<file path="config.mk">
export PLATFORM = ihp-sg13g2
export DESIGN_NAME = fetch_unit
export DESIGN_NICKNAME = d
export VERILOG_FILES = /design/src/rtl/fetch_unit_pkg.sv /design/src/rtl/fetch_unit_npc_target.sv /design/src/rtl/fetch_unit.sv
export SDC_FILE = /design/constraint.sdc
export NUM_CORES = 1
export LEC_CHECK = 0
export BUFFER_PORTS_ARGS = -buffer_cell sg13g2_buf_2
export CAP_MARGIN = 20
export CELL_PAD_IN_SITES_DETAIL_PLACEMENT = 0
export CELL_PAD_IN_SITES_GLOBAL_PLACEMENT = 1
export CORE_MARGIN = 20
export CORE_UTILIZATION = 46
export CTS_BUF_LIST = sg13g2_buf_8
export DETAILED_ROUTE_END_ITERATION = 8
export PLACE_DENSITY_LB_ADDON = 0.1
export SETUP_SLACK_MARGIN = 0.15
export SLEW_MARGIN = 15
export SYNTH_ARGS = -nofsm -noshare
export SYNTH_HDL_FRONTEND = slang
export SYNTH_SLANG_ARGS = --single-unit
</file>
<file path="constraint.sdc">
create_clock -name clk -period 2.7 [get_ports clk]
set_input_delay 0.135 -clock clk [delete_from_list [all_inputs] [get_ports clk]]
set_output_delay 0.135 -clock clk [all_outputs]
set_load 0.01 [all_outputs]
</file>
<file path="src/rtl/fetch_unit_pkg.sv">
// Shared definitions for the fetch stage: NPC select codes (common with the
// hazard unit), FSM state encodings and the IF/ID slot layout.
package fetch_unit_pkg;

  localparam logic [2:0] NPC_PLUS4  = 3'b000;
  localparam logic [2:0] NPC_BRANCH = 3'b001;
  localparam logic [2:0] NPC_JUMP   = 3'b010;
  localparam logic [2:0] NPC_JALR   = 3'b100;

  localparam logic [31:0] NOP_INSTR_DEFAULT = 32'h0000_0013;

  typedef enum logic [1:0] {
    S_IDLE = 2'd0,
    S_REQ  = 2'd1,
    S_WAIT = 2'd2
  } fetch_state_e;

  typedef struct packed {
    logic [31:0] pc;
    logic [31:0] instr;
  } fetch_slot_t;

endpackage

</file>
<file path="src/rtl/fetch_unit_npc_target.sv">
// Next-PC target selection: decodes npc_op into a redirect flag and target.
// Unknown encodings fall through as sequential fetch.
module npc_target
  import fetch_unit_pkg::*;
(
  input  logic [2:0]  npc_op_i,
  input  logic [31:0] npc_imm_i,
  input  logic [31:0] pc_id_i,
  input  logic [31:0] pc_ex_i,
  input  logic [31:0] alu_result_ex_i,
  output logic        redirect_o,
  output logic [31:0] target_o
);

  always_comb begin
    redirect_o = 1'b0;
    target_o   = '0;
    case (npc_op_i)
      NPC_BRANCH: begin
        redirect_o = 1'b1;
        target_o   = pc_ex_i + npc_imm_i;
      end
      NPC_JUMP: begin
        redirect_o = 1'b1;
        target_o   = pc_id_i + npc_imm_i;
      end
      NPC_JALR: begin
        redirect_o = 1'b1;
        target_o   = alu_result_ex_i & ~32'h1;
      end
      default: begin
        redirect_o = 1'b0;
        target_o   = '0;
      end
    endcase
  end

endmodule

</file>
<file path="src/rtl/fetch_unit.sv">
// Fetch stage: owns the fetch PC, drives the instruction-memory handshake and
// fills IF/ID. At most one request is outstanding; a one-entry skid buffer
// absorbs a response that lands while IF is stalled.
module fetch_unit
  import fetch_unit_pkg::*;
#(
  parameter logic [31:0] RESET_PC  = 32'h0000_0000,
  parameter logic [31:0] NOP_INSTR = NOP_INSTR_DEFAULT
) (
  input  logic        clk,
  input  logic        rst,
  input  logic        stall_IF,
  input  logic        flush_IF,
  input  logic [2:0]  npc_op,
  input  logic [31:0] npc_imm,
  input  logic [31:0] pc_ID,
  input  logic [31:0] pc_EX,
  input  logic [31:0] alu_result_EX,
  output logic        imem_req,
  output logic [31:0] imem_addr,
  input  logic        imem_gnt,
  input  logic        imem_rvalid,
  input  logic [31:0] imem_rdata,
  output logic [31:0] pc_IF_ID,
  output logic [31:0] instr_IF_ID,
  output logic        valid_IF_ID
);

  fetch_state_e state_q, state_d;
  logic [31:0]  fetch_pc_q, fetch_pc_d;
  logic [31:0]  req_pc_q, req_pc_d;
  logic [31:0]  pend_pc_q, pend_pc_d;
  logic         pend_valid_q, pend_valid_d;
  logic         drop_q, drop_d;
  fetch_slot_t  buf_q, buf_d;
  logic         buf_valid_q, buf_valid_d;
  fetch_slot_t  ifid_q, ifid_d;
  logic         ifid_valid_q, ifid_valid_d;

  logic         npc_redirect;
  logic         redirect;
  logic [31:0]  target;
  logic         accept;
  logic         buf_fill;

  npc_target u_npc_target (
    .npc_op_i        (npc_op),
    .npc_imm_i       (npc_imm),
    .pc_id_i         (pc_ID),
    .pc_ex_i         (pc_EX),
    .alu_result_ex_i (alu_result_EX),
    .redirect_o      (npc_redirect),
    .target_o        (target)
  );

  // A stalled JAL in ID re-asserts its redirect later, so stalls mask it.
  assign redirect = npc_redirect && !stall_IF;
  assign accept   = (state_q == S_WAIT) && imem_rvalid && !drop_q && !redirect;
  assign buf_fill = accept && stall_IF && !flush_IF;

  always_comb begin
    state_d      = state_q;
    fetch_pc_d   = fetch_pc_q;
    req_pc_d     = req_pc_q;
    pend_pc_d    = pend_pc_q;
    pend_valid_d = pend_valid_q;
    drop_d       = drop_q;
    imem_req     = 1'b0;
    case (state_q)
      S_IDLE: begin
        state_d = S_REQ;
        if (redirect) fetch_pc_d = target;
      end
      S_REQ: begin
        imem_req = !buf_valid_q;
        if (imem_req && imem_gnt) begin
          state_d      = S_WAIT;
          req_pc_d     = fetch_pc_q;
          pend_valid_d = 1'b0;
          if (redirect) begin
            fetch_pc_d = target;
            drop_d     = 1'b1;
          end else if (pend_valid_q) begin
            fetch_pc_d = pend_pc_q;
          end else begin
            fetch_pc_d = fetch_pc_q + 32'd4;
          end
        end else if (imem_req && redirect) begin
          // Request already on the bus must not move; retarget after grant.
          pend_valid_d = 1'b1;
          pend_pc_d    = target;
          drop_d       = 1'b1;
        end else if (redirect) begin
          fetch_pc_d = target;
        end
      end
      S_WAIT: begin
        if (imem_rvalid) begin
          drop_d = 1'b0;
          if (redirect) begin
            fetch_pc_d = target;
            state_d    = S_REQ;
          end else if (!buf_valid_q && !buf_fill) begin
            imem_req = 1'b1;
            if (imem_gnt) begin
              req_pc_d   = fetch_pc_q;
              fetch_pc_d = fetch_pc_q + 32'd4;
            end else begin
              state_d = S_REQ;
            end
          end else begin
            state_d = S_REQ;
          end
        end else if (redirect) begin
          fetch_pc_d = target;
          drop_d     = 1'b1;
        end
      end
      default: state_d = S_IDLE;
    endcase
  end

  always_comb begin
    ifid_d       = ifid_q;
    ifid_valid_d = ifid_valid_q;
    buf_d        = buf_q;
    buf_valid_d  = buf_valid_q;
    if (flush_IF) begin
      ifid_valid_d = 1'b0;
      ifid_d.instr = NOP_INSTR;
      buf_valid_d  = 1'b0;
    end else if (stall_IF) begin
      if (buf_fill) begin
        buf_valid_d = 1'b1;
        buf_d.pc    = req_pc_q;
        buf_d.instr = imem_rdata;
      end
    end else if (buf_valid_q) begin
      ifid_d       = buf_q;
      ifid_valid_d = 1'b1;
      buf_valid_d  = 1'b0;
    end else if (accept) begin
      ifid_d.pc    = req_pc_q;
      ifid_d.instr = imem_rdata;
      ifid_valid_d = 1'b1;
    end else begin
      ifid_valid_d = 1'b0;
      ifid_d.instr = NOP_INSTR;
    end
    if (redirect) buf_valid_d = 1'b0;
  end

  always_ff @(posedge clk) begin
    if (rst) begin
      state_q      <= S_IDLE;
      fetch_pc_q   <= RESET_PC;
      req_pc_q     <= RESET_PC;
      pend_pc_q    <= RESET_PC;
      pend_valid_q <= 1'b0;
      drop_q       <= 1'b0;
      buf_q        <= '{pc: 32'h0, instr: NOP_INSTR};
      buf_valid_q  <= 1'b0;
      ifid_q       <= '{pc: 32'h0, instr: NOP_INSTR};
      ifid_valid_q <= 1'b0;
    end else begin
      state_q      <= state_d;
      fetch_pc_q   <= fetch_pc_d;
      req_pc_q     <= req_pc_d;
      pend_pc_q    <= pend_pc_d;
      pend_valid_q <= pend_valid_d;
      drop_q       <= drop_d;
      buf_q        <= buf_d;
      buf_valid_q  <= buf_valid_d;
      ifid_q       <= ifid_d;
      ifid_valid_q <= ifid_valid_d;
    end
  end

  assign imem_addr   = fetch_pc_q;
  assign pc_IF_ID    = ifid_q.pc;
  assign instr_IF_ID = ifid_q.instr;
  assign valid_IF_ID = ifid_valid_q;

endmodule

</file>
==> results.md, run 1 <==
- At the worst endpoint, the arrival time is 2.53 ns.
- The number of warning messages in the yosys log is 1.
- The number of max-fanout violations in the final report is 0.
- The min-delay analysis places its worst path in the category in -> reg.
- The global-route wire length before repair is 101,000 µm.
- The cell total after placement is 2,459.
- In this run the register-to-register setup slack is 0.34 ns.
- The average size of a mapped cell is 13.9 µm².
- The capture instance of the worst register-to-register path is imem_addr[30].
- The post-synthesis register bit count is 230.
- The slowest stage of the critical path is the sg13g2_dfrbpq_1 cell.
- At the pin with the least slew margin, the transition time is 0.944 ns.
- Dividing total power by cell area gives a power density of 242 nW/µm².
- The initial standard-cell utilization of the core is 47.2%.
- The number of tap instances is 0.
- The floorplan die area is 80,700 µm².
- The number of global-route vias before repair is 14.8k.
- For the worst flop-to-flop path, the logic depth is 13.
- The critical path's most frequent cell is sg13g2_and4_1.
- The run finished with clean final reports.
- The first-iteration detailed-routing DRC count is 742.
- The area growth from synthesis to final layout is 17.2%.
- The worst-case clock skew is 0.0144 ns.
- Across the VDD grid, the largest voltage drop is 0.00515 V.
- The TritonCTS buffer count is 38.
- The worst setup path is launched from a flip-flop.
- The final count of hold timing violations came to 0.
- The capturing element type of the critical path is a flip-flop.
- Input and output buffers added on the ports amount to 265.
- The number of levels the H-tree was split into is 3.
- Clock-pin slew was measured on the worst setup and hold paths at 0.03 ns.
- The overall global routing resource usage is 10.5%.
- The final-layout worst hold slack is 0.0270 ns.
- The biggest fanout along the worst timing path is 7.
- The setup violation total in the final timing report is 0.
- The vertical extent of the die is 284 µm.
- The maximum number of pins on one net before global-route repair is 9.
- The total count of max-transition violations in the final report came to 0.
- The category of the critical setup timing path is reg -> reg.
- The fraction of final layout cells with drive strength greater than 1 is 14.3%.
- The signal on the critical path passes through and4_1 -> nand4_1 -> nor3_2 -> and3_1 -> and4_1 -> and4_1 -> and2_1 -> nand4_1 -> o21ai_1 -> a21oi_1 -> o21ai_1 -> and3_1 -> a21oi_1.
- The worst register-to-register path begins at imem_addr[2].
- Summing the sequential cell areas from Yosys gives 41.1% of the chip area.
- The depth of the worst hold-timing path is 3.
- For this run, design rule violations remaining after detail routing come to 0.
- The vias per cell is 5.90.
- The count of mapped cells out of synthesis is 1,976.
- After detailed placement, the total cell area comes to 31,100 µm².
- Based on the critical path, the design can be clocked at up to 0.423 GHz.
- Among all flip-flop cells after synthesis, the most frequent one is sg13g2_dfrbpq_1.
- Setup repair after global routing left no endpoint under its margin.
- CTS saw 230 sinks.
- The floorplan has 63 rows.
- The total negative setup slack is 0 ns.
- In this run the horizontal extent of the chip is 284 µm.
- The post-detailed-placement half-perimeter wirelength is 54,500 µm.
- The delay of the slowest critical-path stage is 0.26 ns.
- At the placement stage, the worst setup path has a slack of 0.0439 ns.
- The insertion delay to the later sink of the worst-skew pair is 0.29 ns.
- After filler insertion, the fill cell instance count of the layout stands at 3,470.
- The worst hold path endpoint is buf_q[12].
- During I/O placement, the number of pins put on the boundary was 267.
- The floorplan step defined a core boundary enclosing 58,100 µm².
- Among cell families on the critical path, the largest total delay comes from simple AND/OR/NAND/NOR gates.
- After layout, the worst path uses 87.5% of the clock period.
- After the flow finishes, the layout carries non-filler instances totaling 2,504.
- TritonCTS built the clock tree.
- Measured against its own limit, the worst slew margin works out to 62.4%.
- The net count of the finished layout is 2,671.
- The total via count in the routed design is 14.8k.
- The critical path contains buffers and inverters numbering 0 combined.
- The final wirelength is 66,700 µm.
- The post-route standard cell area excluding fillers is 32,100 µm².
- The count of nets left with antenna violations once routing finished came out at 0.
- In this run the most critical hold path is launched from imem_rdata[12].
- After detailed routing, the average wire length per cell comes to 26.7 µm.
- Setup slack on the critical path of the routed design comes to 0.337 ns.
- The number of detailed-routing iterations run before antenna repair is 5.
- Routability-driven placement finished with a final weighted congestion of 0.566.
- The leakage power of the design is 1720 nW.
- Data on the critical path is required at its endpoint by 2.87 ns.
- 0 antenna diodes ended up in the layout.
- After global routing the overflow that remains totals 0.
- The number of different library cells in the post-synthesis netlist is 43.
- The final design utilization is 55.3%.
- The overall power of the completed layout is 7.77 mW.
- The cell chosen for the clock root is sg13g2_buf_8.
- Counting along the longest clock path gives a buffer depth of 3.
- The smallest clock period supported by the final layout is computed as 2.36 ns.
- After synthesis the cells add up to 27,400 µm².
- The initial antenna violation count came to 0.
- The tool flagged a number of max-cap violations equal to 0.
logic make-up (layout without fill, tap and decap cells):
logic type | count (synthesis) | after routing | synth area share, %
AO/OA/AOI/OAI | 540 | 540 | 20.0
XOR/XNOR | 58 | 58 | 3.07
buffers and inverters | 282 | 581 | 8.52
flip-flops | 230 | 230 | 41.1
multiplexers | 18 | 18 | 1.19
other | 1 | 230 | 0.0265
AND/OR/NAND/NOR | 847 | 847 | 26.1
where the power goes:
part	switching (mW)	internal, mW
registers	0.0578	4.70
logic	0.611	0.387
clock network	0.895	1.12
total	1.56	6.21
how the worst max path moves through the flow:
stage                 start            end  slack [ns]  depth (start not counted)
4_1_cts        imem_addr[2]  imem_addr[30]        0.28                         13
3_3_place_gp      npc_op[1]  imem_addr[29]        0.09                         16
5_1_grt        imem_addr[2]  imem_addr[30]        0.16                         13
3_5_place_dp      npc_op[1]  pend_pc_q[31]        0.04                         16
6_report       imem_addr[2]  imem_addr[30]        0.34                         13
2_1_floorplan  imem_addr[5]  imem_addr[30]        0.39                         20
placed cells by master (no fill, tap or decap), types with 5 or more instances in the layout:
| master | netlist | layout |
|---|---|---|
| sg13g2_nand2_1 | 291 | 291 |
| sg13g2_buf_2 | 31 | 281 |
| sg13g2_a21oi_1 | 262 | 262 |
| sg13g2_dfrbpq_1 | 230 | 230 |
| sg13g2_tiehi | 1 | 230 |
| sg13g2_nor2_1 | 222 | 222 |
| sg13g2_buf_1 | 184 | 210 |
| sg13g2_o21ai_1 | 141 | 141 |
| sg13g2_a221oi_1 | 71 | 71 |
| sg13g2_nand3_1 | 64 | 64 |
| sg13g2_nor3_1 | 64 | 63 |
| sg13g2_nor2b_1 | 46 | 46 |
| sg13g2_xnor2_1 | 45 | 45 |
| sg13g2_buf_8 | 11 | 43 |
| sg13g2_inv_1 | 42 | 42 |
| sg13g2_a22oi_1 | 35 | 35 |
| sg13g2_and2_1 | 29 | 29 |
| sg13g2_a21o_1 | 21 | 21 |
| sg13g2_and3_1 | 19 | 19 |
| sg13g2_mux2_1 | 18 | 18 |
| sg13g2_or2_1 | 17 | 17 |
| sg13g2_nand2b_1 | 16 | 16 |
| sg13g2_nand4_1 | 16 | 16 |
| sg13g2_xor2_1 | 13 | 13 |
| sg13g2_nand3b_1 | 11 | 11 |
| sg13g2_or3_1 | 11 | 11 |
| sg13g2_nor4_1 | 11 | 11 |
| sg13g2_and4_1 | 11 | 11 |
| sg13g2_a21oi_2 | 9 | 9 |
| sg13g2_nor3_2 | 4 | 5 |
| sg13g2_nor4_2 | 5 | 5 |
registers in the layout (all words and copies together), names as in the netlist, 2 cells and up:
register	count
instr_IF_ID	32
imem_addr	32
pc_IF_ID	32
pend_pc_q	32
buf_q	64
state_q	2
req_pc_q	32
per-layer routing:
metal | global-route usage [%] | vias to the layer above | wire [µm]
Metal1 | - | 7769 | -
Metal3 | 16.9 | 365 | 30100
Metal5 | 0 | - | 2
Metal2 | 26.0 | 6646 | 34500
Metal4 | 0.155 | 2 | 2200
final cells by class:
type	instances	area, µm²	share of cell area, %
clock buffers	41	967	3.01
clock inverters	1	7.26	0.0226
inverters	43	240	0.746
multi-input cells	1463	13800	43.0
flip-flops and latches	230	11300	35.1
tie cells	230	1670	5.20
repair buffers	496	4170	13.0
cell usage after synthesis, drive strengths merged, types with 35 or more instances:
cell type	number	area, µm²
nand2	294	2140
a21oi	271	2510
buf	239	2100
dfrbpq	230	11300
nor2	223	1620
o21ai	141	1280
a221oi	71	1030
nor3	68	646
nand3	64	581
nor2b	47	430
xnor2	45	653
inv	43	240
a22oi	35	380
tightest hold or removal path, cell delays in order:
cell and delay (ns):
sg13g2_buf_2 0.06, sg13g2_nand2_1 0.03, sg13g2_a21oi_1 0.05
timing repair:
item	4_1_cts	5_1_grt
setup endpoints to repair	0	10
setup buffers	0	2
resized for setup	0	1
hold endpoints to repair	0	1
hold buffers	0	1
Power figures use the tool's default switching activity.
==> run 2: changes to the inputs <==
--- a/config.mk
+++ b/config.mk
@@ -10,7 +10,7 @@
 export CELL_PAD_IN_SITES_DETAIL_PLACEMENT = 0
 export CELL_PAD_IN_SITES_GLOBAL_PLACEMENT = 1
 export CORE_MARGIN = 20
-export CORE_UTILIZATION = 46
+export CORE_UTILIZATION = 35
 export CTS_BUF_LIST = sg13g2_buf_8
 export DETAILED_ROUTE_END_ITERATION = 8
 export PLACE_DENSITY_LB_ADDON = 0.1
==> run 2 against run 1 <==
  * Clock skew down 0.0039 ns
  * Cell area is 0.55% higher
  * Global-route usage down 1.7 points
  * Worst hold slack improved by 0.0038 ns
  * Critical path type unchanged
  * Largest cell class unchanged
  * Critical endpoint unchanged
  * Utilization is 13 points lower
  * Largest power group unchanged
  * Cell count is 0.64% higher
  * Via count fell by 1.2%
==> results.md, run 2 (synthesized netlist as in run 1, its figures left out) <==
- The total count of max-transition violations in the final report is 0.
- The number of global-route vias before repair is 15.1k.
- The clock passes through at most 3 buffers.
- The worst hold path terminates at buf_q[3].
- During I/O placement, the number of pins put on the boundary was 267.
- Timing would allow up to 0.419 GHz.
- The number of port buffers is 265.
- The max-capacitance violation count is 0.
- The register clock-pin slew on the reported worst setup and hold paths is 0.03 ns.
- Global routing used 8.84% of the available tracks across all layers.
- Among all stages on the critical path, the largest delay is contributed by sg13g2_dfrbpq_1.
- The post-route standard cell area excluding fillers is 32,300 µm².
- The number of tap instances is 0.
- For the worst setup path, the data required time is 2.86 ns.
- For the pin with the worst max-slew slack, the measured transition is 0.540 ns.
- The flow ran to the end, and the final reports show no timing, DRC or antenna violations.
- Once the floorplan was initialized, standard cells occupied 35.5% of the core.
- The die covers 102,000 µm².
- The data arrival time of the critical path is 2.55 ns.
- Measured in cells, the most critical reg-to-reg path has a length of 12.
- The worst hold path passes through 3 cells.
- The number of buffers and inverters on the critical path is 0.
- The antenna diode count is 0.
- Setup repair after global routing left no endpoint under its margin.
- The capturing element type of the critical path is a flip-flop.
- For this design the static power due to leakage is 2880 nW.
- The floorplan step set the die width to 320 µm.
- The reg-to-reg startpoint is imem_addr[19].
- The fraction of final layout cells with drive strength greater than 1 is 14.4%.
- The worst voltage drop across the vdd grid is 0.00479 V.
- The insertion delay to the later sink of the worst-skew pair is 0.29 ns.
- The global-route wire length before repair is 106,000 µm.
- The global placement routability congestion is 0.550.
- In the routed design, unresolved DRC markers number 0.
- The total clock sinks is 230.
- The cell chosen for the clock root is sg13g2_buf_8.
- The biggest fanout along the worst timing path is 7.
- On the critical path the largest part of the delay comes from simple AND/OR/NAND/NOR gates.
- For this run, the number of standard cells in the final layout without fillers is 2,520.
- The routed design uses 1130 µm of Metal4 wire.
- Across the routed clock network, the largest skew measured is 0.0105 ns.
- The worst setup slack after placement is 0.0632 ns.
- The highest layer touched by signal routing is Metal5.
- After layout, the worst setup slack is 0.314 ns.
- Leaving out fill and tap cells, the most frequent cell in the layout is sg13g2_nand2_1.
- The final critical path takes up 88.4% of the cycle.
- Summed over all layers, the routed wires come to 70,700 µm.
- The cell area reported after detailed placement is 31,200 µm².
- The number of cell rows is 73.
- The first-iteration detailed-routing DRC count is 692.
- The final count of hold timing violations is 0.
- More flip-flops sit in one register than any other, and that register is buf_q.
- In the final routing, the length of wire on Metal2 measures 36,200 µm.
- Walking the worst path, the cells encountered are nand4_1 -> nor3_2 -> and3_1 -> and4_1 -> and4_1 -> and2_1 -> nand4_1 -> o21ai_1 -> a21oi_1 -> o21ai_1 -> and3_1 -> a21oi_1.
- The overall power of the completed layout is 7.81 mW.
- STA classifies the critical path startpoint as a flip-flop.
- The total length of routed Metal3 wires is 33,400 µm.
- The average routed wire per standard cell is 28.1 µm.
- The capture instance of the worst register-to-register path is imem_addr[30].
- The register with the most flip-flops in the layout has 64 of them.
- The library cells used most frequently in the layout, excluding fill and tap cells, are sg13g2_nand2_1, sg13g2_buf_2, sg13g2_a21oi_1.
- The area growth from synthesis to final layout is 17.9%.
- The maximum number of pins on one net before global-route repair is 9.
- The worst register-to-register path has a setup slack of 0.31 ns.
- The total via count in the routed design is 14.6k.
- The count of nets after finishing is 2,686.
- From bottom edge to top edge, the die measures 320 µm.
- For this design the ratio of total power to cell area is 242 nW/µm².
- The floorplan core area is 77,100 µm².
- The number of max-fanout violations in the final report came to 0.
- The CTS tree is built.
- Detailed placement finished with a half-perimeter wire length of 58,000 µm.
- The initial antenna violation count was 0.
- In this run the remaining antenna-violating nets after routing total 0.
- The final period demand of the worst path is 2.39 ns.
- In this run the number of H-tree levels came out at 3.
- The category of the critical setup timing path is reg -> reg.
- The worst pin sits at a relative slew slack of 78.5%.
- The total negative setup slack is 0 ns.
- Using the TritonRoute via totals, the vias-per-cell ratio works out to 5.79.
- The startpoint identified for the worst hold timing path is imem_rdata[3].
- Counting the buffers created by CTS gives 38.
- Global routing finished with a remaining overflow of 0.
- The number of detailed-routing iterations run before antenna repair is 5.
- The path class of the tightest hold or removal check is in -> reg.
- Setup violations remaining at the end of the flow were counted as 0.
- The delay of the slowest critical-path stage is 0.29 ns.
- Counting tap cells, the placed design contains a total of 2,467 instances.
## run 2: cell type report
class / count / area, µm²
clock buffer: 41 / 967
clock inverter: 2 / 10.9
fill: 5076 / 44800
inverter: 43 / 240
multi-input combinational: 1463 / 13800
sequential: 230 / 11300
tie: 230 / 1670
timing repair buffer: 511 / 4340
## run 2: per-stage QoR
stage	hold WS, ns	util, %
2_1_floorplan	0.241	-
3_3_place_gp	0.285	40.5
3_5_place_dp	0.290	40.5
4_1_cts	0.000148	41.8
5_1_grt	0.000525	41.9
6_report	0.0308	41.9
## run 2: layer usage
layer   track usage (%)  vias up
Metal1                -     7786
Metal2             20.6     6617
Metal3             15.2      194
Metal4           0.0501        2
Metal5                0        -
## run 2: what timing repair did
action / in CTS / in global routing
hold buffers: 5 / 0
setup endpoints to repair: 0 / 2
setup buffers: 0 / 5
gates resized for setup: 0 / 2
endpoints found under the hold margin: 5 / 0
## run 2: worst max path at each step
stage,from,end,slack [ns],depth (start not counted)
2_1_floorplan,imem_addr[5],imem_addr[30],0.39,20
3_3_place_gp,npc_op[1],imem_addr[13],0.09,17
3_5_place_dp,npc_op[1],imem_addr[13],0.06,17
4_1_cts,imem_addr[5],imem_addr[30],0.26,13
5_1_grt,imem_addr[5],imem_addr[30],0.15,14
6_report,imem_addr[19],imem_addr[30],0.31,12
## run 2: where the power goes
part / total (mW) / internal (mW) / switching, mW
sequential: 4.75 / 4.70 / 0.0572
combinational: 1.02 / 0.396 / 0.624
clock: 2.04 / 1.12 / 0.911
## run 2: worst register-to-register path: stages (launching register included)
cell and delay, ns:
sg13g2_dfrbpq_1 0.29, sg13g2_nand4_1 0.25, sg13g2_nor3_2 0.19, sg13g2_and3_1 0.17, sg13g2_and4_1 0.23, sg13g2_and4_1 0.25
sg13g2_and2_1 0.17, sg13g2_nand4_1 0.13, sg13g2_o21ai_1 0.07, sg13g2_a21oi_1 0.09, sg13g2_o21ai_1 0.20, sg13g2_and3_1 0.17
sg13g2_a21oi_1 0.06
==> run 3: changes to the inputs <==
==> constraint.sdc (replaced) <==
create_clock -name clk -period 2.6 [get_ports clk]
set_input_delay 0.13 -clock clk [delete_from_list [all_inputs] [get_ports clk]]
set_output_delay 0.13 -clock clk [all_outputs]
set_load 0.01 [all_outputs]
==> run 3 against run 2 <==
  * First-iteration DRC count is 7.7% lower
  * Non-clock buffer count rose by 17
  * Cell area up 0.84%
  * Count of clock-buffer cells in the layout unchanged
  * Highest routed layer unchanged
==> results.md, run 3 (synthesized netlist as in run 1, its figures left out) <==
- The initial standard-cell utilization of the core is 35.5%.
- Setup repair after global routing left no endpoint under its margin.
- CTS placed an instance of sg13g2_buf_8 at the clock tree root.
- Across the placement rows, the number of tap cells is 0.
- 0 antenna diodes ended up in the layout.
- The die covers 102,000 µm².
- The fraction of final layout cells with drive strength greater than 1 is 14.6%.
- At the pin with the least slew margin, the transition time is 0.472 ns.
- Walking the worst path, the cells encountered are and2_1 -> nand4_1 -> nor3_2 -> and3_1 -> and4_1 -> and4_1 -> and2_1 -> nand4_1 -> o21ai_1 -> a21oi_1 -> o21ai_1 -> and3_1 -> a21oi_1.
- The width of the chip is 320 µm.
- For the worst-skew pair, the clock arrives at the later sink with an insertion delay of 0.29 ns.
- Global routing consumed, on the Metal3 layer, 15.4% of the routing resources.
- The number of max-fanout violations in the final report came to 0.
- The total count of max-transition violations in the final report is 0.
- The area growth from synthesis to final layout is 18.8%.
- In the routed layout, each cell is associated on average with a via count of 5.80.
- Detailed placement ended at an HPWL of 58,300 µm.
- Clock-pin slew was measured on the worst setup and hold paths at 0.04 ns.
- After detailed routing, the total wire length is 71,500 µm.
- The maximum number of buffers from clock root to sink is 3.
- Counting the buffers created by CTS gives 38.
- The global placement routability congestion is 0.552.
- For the finished layout, the period the worst path requires is 2.28 ns.
- In this run the vertical extent of the chip is 320 µm.
- For this run, design rule violations remaining after detail routing come to 0.
- The number of detailed-routing iterations run before antenna repair is 4.
- The floorplan core area is 77,100 µm².
- Wire segments on Metal3 add up to 33,900 µm in the final route.
- On the critical path, the stage with the largest delay is an instance of sg13g2_dfrbpq_2.
- The worst-case clock skew is 0.0122 ns.
- The maximum number of pins on one net before global-route repair is 9.
- More flip-flops sit in one register than any other, and that register is buf_q.
- Leaving out fill and tap cells, the most frequent cells in the layout are sg13g2_nand2_1, sg13g2_buf_2, sg13g2_a21oi_1.
- The number of nets still failing antenna checks after routing is 0.
- The Metal2 wire length is 36,500 µm.
- The number of levels the H-tree was split into is 3.
- The capturing element type of the critical path is a flip-flop.
- The Metal4 wirelength from detailed routing is 1120 µm.
- The final count of hold timing violations is 0.
- The leakage power of the design is 2880 nW.
- Dividing total power by cell area gives a power density of 250 nW/µm².
- The number of port buffers is 265.
- The run finished with clean final reports.
- Max-cap violations in this run came to 0.
- The total clock sinks is 230.
- Global routing finished with a remaining overflow of 0.
- Global routing used 8.97% of the available tracks.
- The net count of the finished layout is 2,703.
- The number of global-route vias before repair was 15.4k.
- The floorplan has 73 rows.
- In this run the worst path has a maximum fanout of 8.
- Setup violations remaining at the end of the flow were counted as 0.
- The final critical path takes up 87.6% of the cycle.
- The total via count in the routed design is 14.7k.
- The remaining max-slew budget at the tightest pin is 81.2%.
- The Metal2 routing resource usage after global routing is 21.0%.
- STA classifies the critical path startpoint as a flip-flop.
- The initial antenna violation count is 0.
- The tightest min-delay check is of the in -> reg type.
- After global routing, the most crowded layer is Metal2.
- The count of pins on the block boundary is 267.
- The routing usage on Metal4 is 0.00835%.
- The category of the critical setup timing path is reg -> reg.
- After detailed routing, the average wire length per cell comes to 28.2 µm.
- After routing, the total negative slack on setup checks comes to 0 ns.
- Static timing analysis puts the maximum clock frequency at 0.439 GHz.
- The CTS tree is built.
- The worst voltage drop across the vdd grid is 0.00820 V.
- The tightest hold path in the finished design has a slack of 0.0263 ns.
- The number of flip-flops in the largest register is 64.
- The critical path data required time is 2.77 ns.
- After the first detailed-routing iteration, the DRC count stood at 639.
- In this design, the stage delay of the slowest critical-path cell is 0.25 ns.
- The library cell used most frequently in the layout, excluding fill and tap cells, is sg13g2_nand2_1.
- Data arrives at the worst endpoint at 2.45 ns.
- The first global-routing pass estimated 108,000 µm of wire.
## run 3: cell types whose count changed in the layout (fill, tap and decap cells not counted)
cell,before,now
sg13g2_buf_4,3,5
sg13g2_inv_2,0,1
sg13g2_inv_1,44,42
sg13g2_buf_8,44,47
sg13g2_nor2_2,2,1
sg13g2_buf_1,215,217
sg13g2_nor2_1,221,222
sg13g2_dlygate4sd3_1,5,15
## run 3: path summary, 6_finish.rpt
check,slack [ns],cells after the start,startpoint,endpoint
max,0.32,13,imem_addr[18],imem_addr[30]
min,0.03,3,imem_rdata[9],buf_q[9]
max reg2reg,0.32,13,imem_addr[18],imem_addr[30]
min reg2reg,0.30,2,buf_q[20],buf_q[20]
## run 3: where the power goes
| part | switching (mW) | internal (mW) | total (mW) |
|---|---|---|---|
| Combinational | 0.656 | 0.425 | 1.08 |
| Clock | 0.949 | 1.17 | 2.12 |
| Sequential | 0.0597 | 4.88 | 4.94 |
| Total | 1.66 | 6.47 | 8.13 |
## run 3: per-stage QoR
step	instance area, µm²	utilization [%]	total power, mW	setup WS [ns]	cells
after floorplan	29100	-	5.68	0.293	2205
after global placement	31300	40.6	6.05	0.0453	2478
after detailed placement	31300	40.6	6.05	0.00362	2478
after CTS	32500	42.2	8.18	0.234	2534
after global routing	32600	42.2	8.44	0.181	2536
final	32600	42.2	8.14	0.322	2536
## run 3: area by class of cell
| type | instances | area [µm²] |
|---|---|---|
| fillers | 5037 | 44500 |
| inverters | 43 | 240 |
| tie cells | 230 | 1670 |
| flip-flops and latches | 230 | 11300 |
| multi-input cells | 1463 | 13800 |
| clock buffers | 41 | 967 |
| repair buffers | 528 | 4620 |
| clock inverters | 1 | 7.26 |
## run 3: what timing repair did
| action | 4_1_cts | 5_1_grt |
|---|---|---|
| hold endpoints to repair | 14 | 1 |
| hold buffers | 14 | 1 |
| setup buffers | 0 | 1 |
| endpoints found under the setup margin | 0 | 2 |
| gates resized for setup | 0 | 1 |
## run 3: critical path, delay by kind of cell (launching register included)
family          cells  cell delay (ns)
simple gates        9             1.51
compound gates      4             0.39
flops               1             0.25
## run 3: layer usage
metal   share of wire, %  vias to the layer above
Metal1                 -                     7846
Metal2                51                     6649
Metal3                47                      204
Metal4               1.6                        2
Metal5             0.011                        -
